**src/rtl/video_pattern_pkg.sv**
```systemverilog
`default_nettype none
// +----------------------------------------------------------------------+
// | video_pattern_pkg                                                    |
// | Colour constants and colour-state encoding for the banded pattern.   |
// | Revision: 1.0                                                        |
// +----------------------------------------------------------------------+
package video_pattern_pkg;

  typedef enum logic [1:0] {
    COL_C1 = 2'd0,
    COL_C2 = 2'd1,
    COL_C3 = 2'd2,
    COL_C4 = 2'd3
  } colour_e;

  localparam logic [23:0] c_wisteria     = {8'd142, 8'd68,  8'd173};
  localparam logic [23:0] c_midnightblue = {8'd44,  8'd62,  8'd80};
  localparam logic [23:0] c_greensea     = {8'd22,  8'd160, 8'd133};
  localparam logic [23:0] c_belize       = {8'd41,  8'd128, 8'd185};

  localparam int c_def_tile_pixels    = 80;
  localparam int c_def_tiles_per_band = 500;

  function automatic logic [23:0] colour_rgb(input colour_e col);
    logic [23:0] rgb;
    case (col)
      COL_C1:  rgb = c_wisteria;
      COL_C2:  rgb = c_midnightblue;
      COL_C3:  rgb = c_greensea;
      default: rgb = c_belize;
    endcase
    return rgb;
  endfunction

  // Partner colour within the current pair.
  function automatic colour_e colour_toggle(input colour_e col);
    colour_e nxt;
    case (col)
      COL_C1:  nxt = COL_C2;
      COL_C2:  nxt = COL_C1;
      COL_C3:  nxt = COL_C4;
      default: nxt = COL_C3;
    endcase
    return nxt;
  endfunction

  function automatic colour_e colour_band_next(input colour_e col);
    return ((col == COL_C1) || (col == COL_C2)) ? COL_C3 : COL_C1;
  endfunction

endpackage
`default_nettype wire

```
**src/rtl/pattern_expect_seq.sv**
```systemverilog
`default_nettype none
// +----------------------------------------------------------------------+
// | pattern_expect_seq                                                   |
// | Tile/band counters and colour state; presents the expected pixel.    |
// | Revision: 1.0                                                        |
// +----------------------------------------------------------------------+
module pattern_expect_seq
  import video_pattern_pkg::*;
#(
  parameter int TILE_PIXELS    = c_def_tile_pixels,
  parameter int TILES_PER_BAND = c_def_tiles_per_band
) (
  input  wire logic        clk,
  input  wire logic        rst_n,
  input  wire logic        step,
  input  wire logic        restart,
  output logic [23:0]      expected,
  output colour_e          colour
);

  localparam int PW = (TILE_PIXELS > 1) ? $clog2(TILE_PIXELS) : 1;
  localparam int TW = (TILES_PER_BAND > 1) ? $clog2(TILES_PER_BAND) : 1;
  localparam logic [PW-1:0] c_pix_last  = PW'(TILE_PIXELS - 1);
  localparam logic [TW-1:0] c_tile_last = TW'(TILES_PER_BAND - 1);

  logic [PW-1:0] r_pix_cnt;
  logic [TW-1:0] r_tile_cnt;
  colour_e       r_colour;

  // restart wins over step so a new run always begins on C1 at pixel 0.
  always_ff @(posedge clk or negedge rst_n) begin
    if (!rst_n) begin
      r_pix_cnt  <= '0;
      r_tile_cnt <= '0;
      r_colour   <= COL_C1;
    end else if (restart) begin
      r_pix_cnt  <= '0;
      r_tile_cnt <= '0;
      r_colour   <= COL_C1;
    end else if (step) begin
      if (r_pix_cnt == c_pix_last) begin
        r_pix_cnt <= '0;
        if (r_tile_cnt == c_tile_last) begin
          r_tile_cnt <= '0;
          r_colour   <= colour_band_next(r_colour);
        end else begin
          r_tile_cnt <= r_tile_cnt + TW'(1);
          r_colour   <= colour_toggle(r_colour);
        end
      end else begin
        r_pix_cnt <= r_pix_cnt + PW'(1);
      end
    end
  end

  assign colour   = r_colour;
  assign expected = colour_rgb(r_colour);

endmodule
`default_nettype wire

```
**config.mk**
```make
export PLATFORM = asap7
export DESIGN_NAME = pattern_expect_seq
export DESIGN_NICKNAME = d
export VERILOG_FILES = /design/src/rtl/video_pattern_pkg.sv /design/src/rtl/pattern_expect_seq.sv
export SDC_FILE = /design/constraint.sdc
export NUM_CORES = 1
export LEC_CHECK = 0
export BUFFER_PORTS_ARGS = -buffer_cell BUFx3_ASAP7_75t_R
export CAP_MARGIN = 20
export CORE_AREA = 1 1 6.8 7
export CORNER = TC
export DETAILED_ROUTE_END_ITERATION = 10
export DIE_AREA = 0 0 7.8 8
export GPL_TIMING_DRIVEN = 1
export PLACE_DENSITY_LB_ADDON = 0.3
export RECOVER_POWER = 25
export SYNTH_ARGS = -nofsm -noshare
export SYNTH_HDL_FRONTEND = slang
export SYNTH_SLANG_ARGS = --single-unit
```
**constraint.sdc**
```tcl
# times in ps, capacitances in fF
create_clock -name clk -period 310 [get_ports clk]
set_input_delay 62 -clock clk [delete_from_list [all_inputs] [get_ports clk]]
set_output_delay 62 -clock clk [all_outputs]
set_load 5 [all_outputs]
```
Word-level counts from Yosys, hierarchy flattened
Index checks and enable logic that the tools add are counted.
{ "word_totals": {"register_bits": 18} }
{ "op_classes": {"addsub": 2, "reduce_logical": 5, "n_eq_ne": 4, "mux": 14} }
{ "op_table": {"columns": ["cell", "count"], "rows": [
  ["case mux 24 bit (3 select lines)", 1],
  ["2-to-1 mux 9 bit", 4],
  ["2-to-1 mux 7 bit", 3],
  ["2-to-1 mux 2 bit", 5],
  ["adder 9 x 1 -> 9 bit (second input constant)", 1],
  ["== test 9 bit (second input constant)", 1],
  ["adder 7 x 1 -> 7 bit (second input constant)", 1],
  ["== test 7 bit (second input constant)", 1],
  ["case mux 2 bit (3 select lines)", 1],
  ["nonzero test 2 bit", 2],
  ["== test 2 x 1 -> 1 bit (second input constant)", 1],
  ["== test 2 bit (second input constant)", 1],
  ["logical NOT 2 bit", 1],
  ["AND reduction 2 bit", 1],
  ["logical OR 1 bit", 1]
]} }

Logic depth before layout (Yosys ltp)
Gate-level depths: netlist of the first run.
{ "logic_depth": {"depth_word": 7, "depth_mapped": 7, "depth_no_buf": 5} }

Worst setup path after synthesis of the first run
OpenSTA, ideal clock, no wires.
{ "synth_timing": {"path_type": "register to output", "start": "reg r_colour[0] (netlist: colour[0])", "end": "out expected[5]", "slack_ps": -109.4, "n_path_buf": 1, "t_arrival_ps": 357.4, "path_stages_with_launch": 7, "path_cell_list": "DFFASRHQNx1 INVx1 AND2x2 INVx1 NAND2x1 INVx1 BUFx2"} }
{ "synth_via": {"elab_chain_len": 2} }
{ "synth_rtl": {"columns": ["item", "line", "text"], "rows": [
  ["start: declaration", "pattern_expect_seq.sv:28", "colour_e r_colour;"],
  ["start signal: assignment", "pattern_expect_seq.sv:45", "r_colour <= colour_band_next(r_colour);"],
  ["start signal: assignment", "pattern_expect_seq.sv:48", "r_colour <= colour_toggle(r_colour);"],
  ["== test 2 bit (tied with other cells)", "video_pattern_pkg.sv:26", "case (col)"],
  ["case mux 24 bit (3 select lines) *", "video_pattern_pkg.sv:26", null],
  ["end: declaration", "pattern_expect_seq.sv:17", "output logic [23:0] expected,"]
]} }
Mark *: on every way between the ends. The rest lies on a longest branch, timed or not.

Worst setup path after layout of the first run
{ "layout_timing": {"start": "reg r_colour[1] (netlist: colour[1])", "end": "out expected[3]"} }
The elaborated chain is that of the path after synthesis.

==> impl_metrics.json, run 1 <==
{
  "cts_num_sinks": 18,
  "ant_nets": 0,
  "avgSynthCellArea_sq_um": 0.129,
  "setup_viol": 0,
  "h-tree-depth": 1,
  "yosys.area.top_type_share_pct": 39.9,
  "io_pins": 30,
  "grt_max_degree": 19,
  "cts_made_buffers": 3,
  "port_buffers": 26,
  "p_per_area_nw_per_um2": 4610,
  "synth_seq_cells": 18,
  "fill_cells": 184,
  "synth_top_area_cell": "DFFASRHQNx1",
  "fmax_mhz": 3340,
  "grtUsageTotal_pct": 6.13,
  "wl_per_cell_um": 1.46,
  "min_period_ps": 299,
  "relSlewSlack_pct": 70.3,
  "leakage_uw": 0.0185,
  "drive_gt1_share_pct": 37.7,
  "regArea_sq_um": 6.82,
  "drc_errors": 0,
  "synth-xor-area-share_pct": 2.81,
  "max_stage_delay_ps": 93,
  "cp_slowest_cell": "DFFASRHQNx1",
  "cts_tree": "built",
  "async_flop_share_pct": 100,
  "path_class": "register to primary output",
  "drtIter0Drc": 13,
  "synth-main-ff-cell": "DFFASRHQNx1",
  "worst_clock_skew_ps": 3.62,
  "synthAdderAreaFrac_pct": 0,
  "grt-ovfl-total": 0,
  "wl_um": 305,
  "die_x_um": 7.80,
  "cp_common_cell": "INVx3",
  "synth_commonest_cells": "BUFx2, DFFASRHQNx1, INVx1",
  "rsz0062_at_grt": "false",
  "tns_ps": 0,
  "yosysUniqueCellTypes": 28,
  "worstMarginPinSlew_ps": 95.1,
  "setup_ws_ps": 10.8,
  "cp_max_fo": 7,
  "holdWs_ps": 19.1,
  "cts_resized": 0,
  "endpoint_kind": "primary output",
  "yosysSeqAreaShare_pct": 39.9,
  "via_per_inst": 5.95,
  "cts_buffer_depth": 2,
  "maxCapViolCount": 0,
  "core_sq_um": 32.5,
  "clock_latency_ps": 45,
  "cts-root-buf": "BUFx2",
  "die_area_sq_um": 62.4,
  "nets": 172,
  "clk_pin_slew_worst_paths_ps": 32,
  "syn2layout_area_growth_pct": 23.1,
  "crit_path_start_kind": "register",
  "instances_no_fill": 209,
  "crit_arrival_ps": 237,
  "grt_first_pass_wirelength_um": 506,
  "fin_crit_sh_pct": 96.5,
  "rr_startpoint": "r_pix_cnt[2]",
  "diodes": 0,
  "timing.critical_path.cells": "INVx2 > AND2x4 > INVx3 > NAND2x2 > INVx3 > BUFx3",
  "place_inst": 202,
  "final-hold-violation-count": 0,
  "drtPass1Iterations": 3,
  "synthTopCellsByArea": "DFFASRHQNx1, BUFx2, AND2x2",
  "post-place-ws_ps": 38.2,
  "hold_path_class": "input pin to async pin",
  "synth.cell_area_sq_um": 17.1,
  "synth_compound_area_share_pct": 13.0,
  "synth-simple-area-share_pct": 30.6,
  "yosys_warnings": 1,
  "via_count": 1244,
  "gp_congestion": 0.516,
  "grt_pass1_vias": 1167,
  "multi_input_area_sq_um": 8.11,
  "required_ps": 248,
  "synth_comb_area_leader": "simple AND/OR/NAND/NOR gates",
  "syn_inst": 133,
  "initial_core_util_pct": 52.7,
  "dpl.hpwl_um": 244,
  "yosysMostFrequentCell": "BUFx2",
  "cp-startpoint": "colour[1]",
  "slew_viol_final": 0,
  "die_h_um": 8,
  "outcome": "completed",
  "row_count": 21,
  "ir_drop_v": 0.00321
}
[path summary, 6_finish.rpt]
check                                end  slack, ps  cells past startpoint
setup / recovery             expected[3]         11                      6
hold / removal              r_pix_cnt[2]         19                      1
setup reg to reg           r_tile_cnt[4]         35                      5
hold reg to reg            r_tile_cnt[8]         73                      2
max in group asynchronous   r_pix_cnt[3]        268                      1
min in group clk            r_pix_cnt[3]         25                      2
[metrics by stage]
| stage | util [%] | instance area (sq um) | power (uW) |
|---|---|---|---|
| 5_1_grt | 64.9 | 21.1 | 100 |
| 2_1_floorplan | - | 18.3 | 53.6 |
| 3_3_place_gp | 62.9 | 20.4 | 56.1 |
| 6_report | 64.9 | 21.1 | 97.1 |
| 3_5_place_dp | 62.9 | 20.4 | 56.3 |
| 4_1_cts | 64.1 | 20.8 | 97.5 |
[layer usage]
metal	wire (um)	track usage [%]	vias to the layer above
M5	7	1.99	0
M3	142	11.6	73
M4	37	2.37	9
M6	0	0	0
M2	117	14.4	682
M1	-	-	480
M7	0	0	-
[final cells by class]
class,count,area share (%)
Tie cell,21,4.36
Multi-Input combinational cell,77,38.5
Clock buffer,4,1.87
Tap cell,42,5.82
Inverter,15,3.81
Sequential cell,18,32.4
Timing Repair Buffer,32,13.2
[sequential cells by signal, summed over array words and instances, names as in the netlist]
| name | cells |
|---|---|
| r_pix_cnt | 7 |
| colour | 2 |
| r_tile_cnt | 9 |
[cells by family (layout without fill, tap and decap cells)]
group           after synthesis  count (layout)
xor+xnor                      3               3
buf+inv                      36              51
flops                        18              18
other cells                   2              21
compound gates               20              20
simple gates                 54              54
[critical path, delay by kind of cell, from the launching register on]
family	cells	cell delay, ps
simple gates	2	35
flops	1	93
buf+inv	4	61
[where the power goes]
group,switching [uW],internal [uW],total [uW]
Combinational,9.06,4.65,13.7
Clock,21.4,20.8,42.2
Sequential,1.20,40.0,41.2
Total,31.7,65.4,97.1
[timing repair]
| item | CTS | global route |
|---|---|---|
| hold buffers | 0 | 0 |
| setup buffers | 0 | 3 |
| endpoints found under the setup margin | 0 | 3 |
[cells in the final DEF, fill, tap and decap left out]
cell type	Yosys	final
AND2x2	9	7
OA21x2	5	5
OR4x1	7	7
AO21x2	1	1
INVx1	15	10
AND5x1	2	2
AOI21x1	3	3
TIEHIx1	1	18
OR5x1	1	1
NAND3x1	2	2
XOR2x2	1	1
OR2x2	2	2
XNOR2x2	2	2
NOR2x1	4	4
TIELOx1	1	3
OAI21x1	4	4
BUFx2	20	4
INVx3	0	2
NOR3x1	2	2
DFFASRHQNx1	18	18
AO22x2	1	1
AO32x1	1	1
INVx5	0	1
BUFx3	0	31
AND4x1	2	2
INVx2	0	2
AND2x4	0	2
AO21x1	3	3
AND3x1	8	8
NAND2x2	0	1
AO22x1	2	2
BUFx8	0	1
NAND2x1	6	5
OR3x1	9	9
(Power assumes the default switching activity.)
==> run 2, diff against run 1 <==
--- a/config.mk
+++ b/config.mk
@@ -7,10 +7,12 @@
 export LEC_CHECK = 0
 export BUFFER_PORTS_ARGS = -buffer_cell BUFx3_ASAP7_75t_R
 export CAP_MARGIN = 20
-export CORE_AREA = 1 1 6.8 7
+export CELL_PAD_IN_SITES_DETAIL_PLACEMENT = 0
+export CELL_PAD_IN_SITES_GLOBAL_PLACEMENT = 1
+export CORE_AREA = 1 1 7.5 7.7
 export CORNER = TC
 export DETAILED_ROUTE_END_ITERATION = 10
-export DIE_AREA = 0 0 7.8 8
+export DIE_AREA = 0 0 8.5 8.7
 export GPL_TIMING_DRIVEN = 1
 export PLACE_DENSITY_LB_ADDON = 0.3
 export RECOVER_POWER = 25
==> impl_metrics.json, run 2 (same netlist as run 1, synthesis figures left out) <==
{
  "layout_common_cells": "BUFx3, DFFASRHQNx1, TIEHIx1, INVx1, OR3x1",
  "grt-ovfl-total": 0,
  "cts_setup_buffers": 0,
  "cts-root-buf": "BUFx2",
  "p_per_area_nw_per_um2": 4630,
  "path_class": "register to primary output",
  "grt_max_degree": 19,
  "clock_latency_ps": 45,
  "pwr-share-comb_pct": 14.1,
  "cp_slowest_cell": "DFFASRHQNx1",
  "intPower_uw": 65.4,
  "ir_drop_v": 0.00116,
  "crit_arrival_ps": 236,
  "wirelength_m2_um": 125,
  "core_sq_um": 41.6,
  "cp_max_fo": 7,
  "drive_gt1_share_pct": 37.0,
  "cp_common_cell": "INVx3",
  "initial_core_util_pct": 41.1,
  "power_frac_seq_pct": 42.2,
  "die_h_um": 8.70,
  "final-hold-violation-count": 0,
  "largest_register": "r_tile_cnt",
  "setup_viol": 0,
  "post-place-ws_ps": 38.1,
  "wl_per_cell_um": 1.44,
  "swShare_pct": 32.9,
  "nets": 170,
  "cts_made_buffers": 3,
  "port_buffers": 26,
  "cts_buffer_depth": 2,
  "top_layer_used": "M5",
  "ant_nets": 0,
  "grtUsageTotal_pct": 5.25,
  "row_count": 24,
  "required_ps": 248,
  "largest_reg_flops": 9,
  "p_sw_uw": 32.1,
  "drtIter0Drc": 51,
  "drtPass1Iterations": 2,
  "setup_ws_ps": 12.3,
  "slew_viol_final": 0,
  "cts_hold_buffers": 0,
  "diodes": 0,
  "pwr-share-clk_pct": 43.6,
  "fmax_mhz": 3360,
  "cts_num_sinks": 18,
  "timing.critical_path.cells": "INVx2 > AND2x4 > INVx3 > NAND2x2 > INVx3 > BUFx3",
  "max_stage_delay_ps": 92,
  "fin_crit_sh_pct": 96.0,
  "maxCapViolCount": 0,
  "die_x_um": 8.50,
  "syn2layout_area_growth_pct": 23.1,
  "worst_clock_skew_ps": 3.45,
  "wl_m3_um": 141,
  "cts_tree": "built",
  "final_common_cell": "BUFx3",
  "grt_first_pass_wirelength_um": 495,
  "drc_errors": 0,
  "via_per_inst": 5.59,
  "endpoint_kind": "primary output",
  "h-tree-depth": 1,
  "cts_resized": 0,
  "route.m4.wl_um": 30,
  "min_period_ps": 298,
  "tns_ps": 0,
  "leakage_uw": 0.0181,
  "grt_pass1_vias": 1124,
  "rsz0062_at_grt": "false",
  "dpl.hpwl_um": 242,
  "outcome": "completed",
  "relSlewSlack_pct": 74.5,
  "die_area_sq_um": 74.0,
  "clk_pin_slew_worst_paths_ps": 32,
  "wl_um": 307,
  "via_count": 1191,
  "hold_path_class": "input pin to async pin",
  "crit_path_start_kind": "register",
  "gp_congestion": 0.491,
  "worstMarginPinSlew_ps": 81.5,
  "io_pins": 30
}
## run 2: cell count changes in the layout (fill, tap and decap cells not counted)
cell / delta
BUFx3: -2
## run 2: stage by stage
stage,util (%),power [uW],std cells,hold WS [ps],instance area (sq um)
after detailed placement,49.6,56.3,209,67.3,20.7
after floorplan,-,53.6,152,40.8,18.3
after global placement,49.6,56.2,209,67.6,20.7
after global routing,50.6,101,213,18.2,21.1
after CTS,50.6,98.2,213,11.2,21.1
final,50.6,97.5,213,18.4,21.1
## run 2: power groups by stage
stage               registers, uW  logic, uW  clock network (uW)
floorplan                    42.7       10.9                   0
global placement             42.5       13.7                   0
detailed placement           42.5       13.8                   0
CTS                          41.1       13.8                43.3
global route                 41.2       14.6                45.1
finish                       41.1       13.8                42.5
## run 2: layer usage
| metal | global-route usage [%] | up-vias |
|---|---|---|
| M1 | - | 476 |
| M2 | 11.8 | 651 |
| M3 | 9.91 | 53 |
| M4 | 2.16 | 11 |
| M5 | 1.91 | 0 |
| M6 | 0 | 0 |
| M7 | 0 | - |
## run 2: final timing paths
kind	start	endpoint	slack [ps]	cells after the start
setup / recovery	colour[1]	expected[3]	12	6
hold / removal	rst_n	r_pix_cnt[0]	18	1
setup reg to reg	r_pix_cnt[2]	r_tile_cnt[4]	34	5
hold reg to reg	r_tile_cnt[8]	r_tile_cnt[8]	73	2
max in group asynchronous	rst_n	r_tile_cnt[4]	267	1
min in group clk	restart	r_pix_cnt[3]	24	2
## run 2: layout make-up
| type | count | area (sq um) |
|---|---|---|
| clock buffer | 4 | 0.394 |
| tie | 21 | 0.919 |
| inverter | 15 | 0.802 |
| tap | 48 | 1.40 |
| timing repair buffer | 30 | 2.61 |
| sequential | 18 | 6.82 |
| fill | 226 | 20.6 |
| multi-input combinational | 77 | 8.11 |
## run 2: critical path: cells and delay by family (launching register included)
kind / cells / cell delay (ps)
buf+inv: 4 / 61
flops: 1 / 92
simple gates: 2 / 35
==> run 3, diff against run 2 <==
--- a/config.mk
+++ b/config.mk
@@ -5,14 +5,15 @@
 export SDC_FILE = /design/constraint.sdc
 export NUM_CORES = 1
 export LEC_CHECK = 0
+export ABC_AREA = 1
 export BUFFER_PORTS_ARGS = -buffer_cell BUFx3_ASAP7_75t_R
 export CAP_MARGIN = 20
 export CELL_PAD_IN_SITES_DETAIL_PLACEMENT = 0
 export CELL_PAD_IN_SITES_GLOBAL_PLACEMENT = 1
-export CORE_AREA = 1 1 7.5 7.7
+export CORE_AREA = 1 1 7.9 8.1
 export CORNER = TC
 export DETAILED_ROUTE_END_ITERATION = 10
-export DIE_AREA = 0 0 8.5 8.7
+export DIE_AREA = 0 0 8.9 9.1
 export GPL_TIMING_DRIVEN = 1
 export PLACE_DENSITY_LB_ADDON = 0.3
 export RECOVER_POWER = 25
==> impl_metrics.json, run 3 <==
{
  "synthAdderAreaFrac_pct": 0,
  "timing.critical_path.cells": "BUFx6f > NOR2x2 > NOR2x2 > INVx1 > BUFx3",
  "yosysSeqAreaShare_pct": 34.9,
  "via_count": 1226,
  "cts_num_sinks": 18,
  "pwr-share-comb_pct": 34.0,
  "post-place-ws_ps": 43.2,
  "synth_compound_area_share_pct": 13.7,
  "tns_ps": 0,
  "cts_buffer_depth": 2,
  "endpoint_kind": "primary output",
  "final-hold-violation-count": 0,
  "leakage_uw": 0.0184,
  "crit_arrival_ps": 225,
  "wl_per_cell_um": 1.28,
  "critical_path_buf_inv_count": 3,
  "nets": 194,
  "avgSynthCellArea_sq_um": 0.129,
  "ir_drop_v": 0.00144,
  "synth-xor-area-share_pct": 4.10,
  "grt_pass1_vias": 1178,
  "min_period_ps": 287,
  "cts_made_buffers": 3,
  "final_area_sq_um": 23.9,
  "via_per_inst": 5.09,
  "required_ps": 248,
  "grt_first_pass_wirelength_um": 522,
  "largest_reg_flops": 9,
  "layout_common_cells": "BUFx3, INVx1, DFFASRHQNx1, TIEHIx1, NOR2x1",
  "cp_top_family": "flip-flops",
  "cts_hold_buffers": 0,
  "maxCapViolCount": 0,
  "wirelength_m2_um": 126,
  "worst_clock_skew_ps": 3.84,
  "intPower_uw": 74.9,
  "synth.cell_area_sq_um": 19.5,
  "largest_register": "r_tile_cnt",
  "synth_comb_area_leader": "simple AND/OR/NAND/NOR gates",
  "wl_m3_um": 145,
  "die_x_um": 8.90,
  "drive_gt1_share_pct": 33.3,
  "grt-ovfl-total": 0,
  "cp_common_cell": "NOR2x2",
  "cp_max_fo": 6,
  "cp_slowest_cell": "DFFASRHQNx1",
  "yosys_warnings": 1,
  "pwr-share-clk_pct": 33.3,
  "synth-simple-area-share_pct": 33.3,
  "async_flop_share_pct": 100,
  "synth_commonest_cells": "INVx1, DFFASRHQNx1, NOR2x1",
  "synth-main-ff-cell": "DFFASRHQNx1",
  "wl_um": 309,
  "drc_errors": 0,
  "rsz0062_at_grt": "false",
  "synth_top_area_cell": "DFFASRHQNx1",
  "clock_latency_ps": 46,
  "cts_tree": "built",
  "syn2layout_area_growth_pct": 22.4,
  "path_class": "register to primary output",
  "p_sw_uw": 53.0,
  "cts_setup_buffers": 0,
  "hold_path_class": "input pin to async pin",
  "cts-root-buf": "BUFx2",
  "postPlaceCellArea_sq_um": 23.2,
  "drtPass1Iterations": 2,
  "grtUsageTotal_pct": 5.08,
  "port_buffers": 26,
  "io_pins": 30,
  "slew_viol_final": 0,
  "grt_max_degree": 19,
  "initial_core_util_pct": 40.6,
  "die_h_um": 9.10,
  "crit_path_start_kind": "register",
  "synthTopCellsByArea": "DFFASRHQNx1, NOR2x1, OAI21x1",
  "final_common_cell": "BUFx3",
  "fmax_mhz": 3480,
  "route.m4.wl_um": 30,
  "ant_nets": 0,
  "setup_ws_ps": 22.8,
  "outcome": "completed",
  "yosysMostFrequentCell": "INVx1",
  "syn_inst": 152,
  "swShare_pct": 41.5,
  "reg2reg_slack_ps": 40,
  "drtIter0Drc": 7,
  "max_stage_delay_ps": 80,
  "dpl.hpwl_um": 263,
  "synth_seq_cells": 18,
  "p_per_area_nw_per_um2": 5350,
  "fill_cells": 246,
  "row_count": 26,
  "yosys.area.top_type_share_pct": 34.9,
  "yosysUniqueCellTypes": 26,
  "setup_viol": 0,
  "cts_resized": 0,
  "h-tree-depth": 1,
  "worstMarginPinSlew_ps": 82.7,
  "total_power_uw": 128,
  "power_frac_seq_pct": 32.7,
  "diodes": 0,
  "die_area_sq_um": 81.0,
  "clk_pin_slew_worst_paths_ps": 32,
  "relSlewSlack_pct": 74.2,
  "fin_crit_sh_pct": 92.7,
  "gp_congestion": 0.506,
  "core_sq_um": 48.1
}
==> run 3: changes by cell type in the layout (fill, tap and decap cells not counted), sizes merged, moves of 3 or more <==
cell,delta
OAI21,+9
OR4,-6
NOR2,+18
AND2,-7
AOI21,+3
OR3,-8
NAND3,+3
NAND2,+14
INV,+14
AO22,-3
OA21,-4
XOR2,+3
==> run 3: kinds of logic after synthesis <==
group                     Yosys count
AOI/OAI and AO/OA                  23
other                               2
xor gates and xnor gates            5
buffers and inverters              44
DFF                                18
and+or+nand+nor                    60
==> run 3: final timing paths <==
path	startpoint	end	cells after the start
min in group clk	restart	r_pix_cnt[3]	2
worst max register to register	r_pix_cnt[5]	colour[1]	6
worst min register to register	r_tile_cnt[6]	r_tile_cnt[6]	3
max in group asynchronous	rst_n	r_tile_cnt[8]	1
worst min-delay path	rst_n	r_pix_cnt[3]	1
worst max-delay path	colour[0]	expected[13]	5
==> run 3: stage by stage <==
step | util, % | cells | hold WS, ps
6_report | 49.7 | 241 | 18.3
5_1_grt | 49.7 | 241 | 18.0
4_1_cts | 49.1 | 239 | 10.5
3_5_place_dp | 48.3 | 235 | 67.6
3_3_place_gp | 48.3 | 235 | 66.8
2_1_floorplan | - | 171 | 40.8
==> run 3: area by class of cell <==
| class | count | area, sq um | share of cell area, % |
|---|---|---|---|
| multi-input cells | 88 | 10.1 | 42.4 |
| inverters | 29 | 1.41 | 5.91 |
| flip-flops and latches | 18 | 6.82 | 28.5 |
| tie cells | 21 | 0.919 | 3.84 |
| repair buffers | 29 | 2.70 | 11.3 |
| clock buffers | 4 | 0.394 | 1.65 |
| well taps | 52 | 1.52 | 6.34 |
==> run 3: routing by layer <==
metal	vias to the layer above	part of all wire (%)	global-route usage, %
M1	502	-	-
M2	675	41	11.1
M3	42	47	10.1
M4	7	9.7	2.00
M5	0	2.3	1.55
M6	0	0	0
M7	-	0	0
==> run 3: power groups by stage <==
stage	logic [uW]	registers [uW]	clock network, uW
4_1_cts	42.2	42.3	44.3
3_3_place_gp	41.9	43.6	0
6_report	43.5	41.8	42.6
3_5_place_dp	42.2	43.7	0
2_1_floorplan	32.4	44.2	0
5_1_grt	45.3	41.8	45.8
==> run 3: worst reg2reg max path: cells and delay by family, from the launching register on <==
| kind | cells | stage delay, ps |
|---|---|---|
| simple gates | 3 | 68 |
| compound gates | 2 | 59 |
| buf+inv | 1 | 43 |
| flops | 1 | 83 |
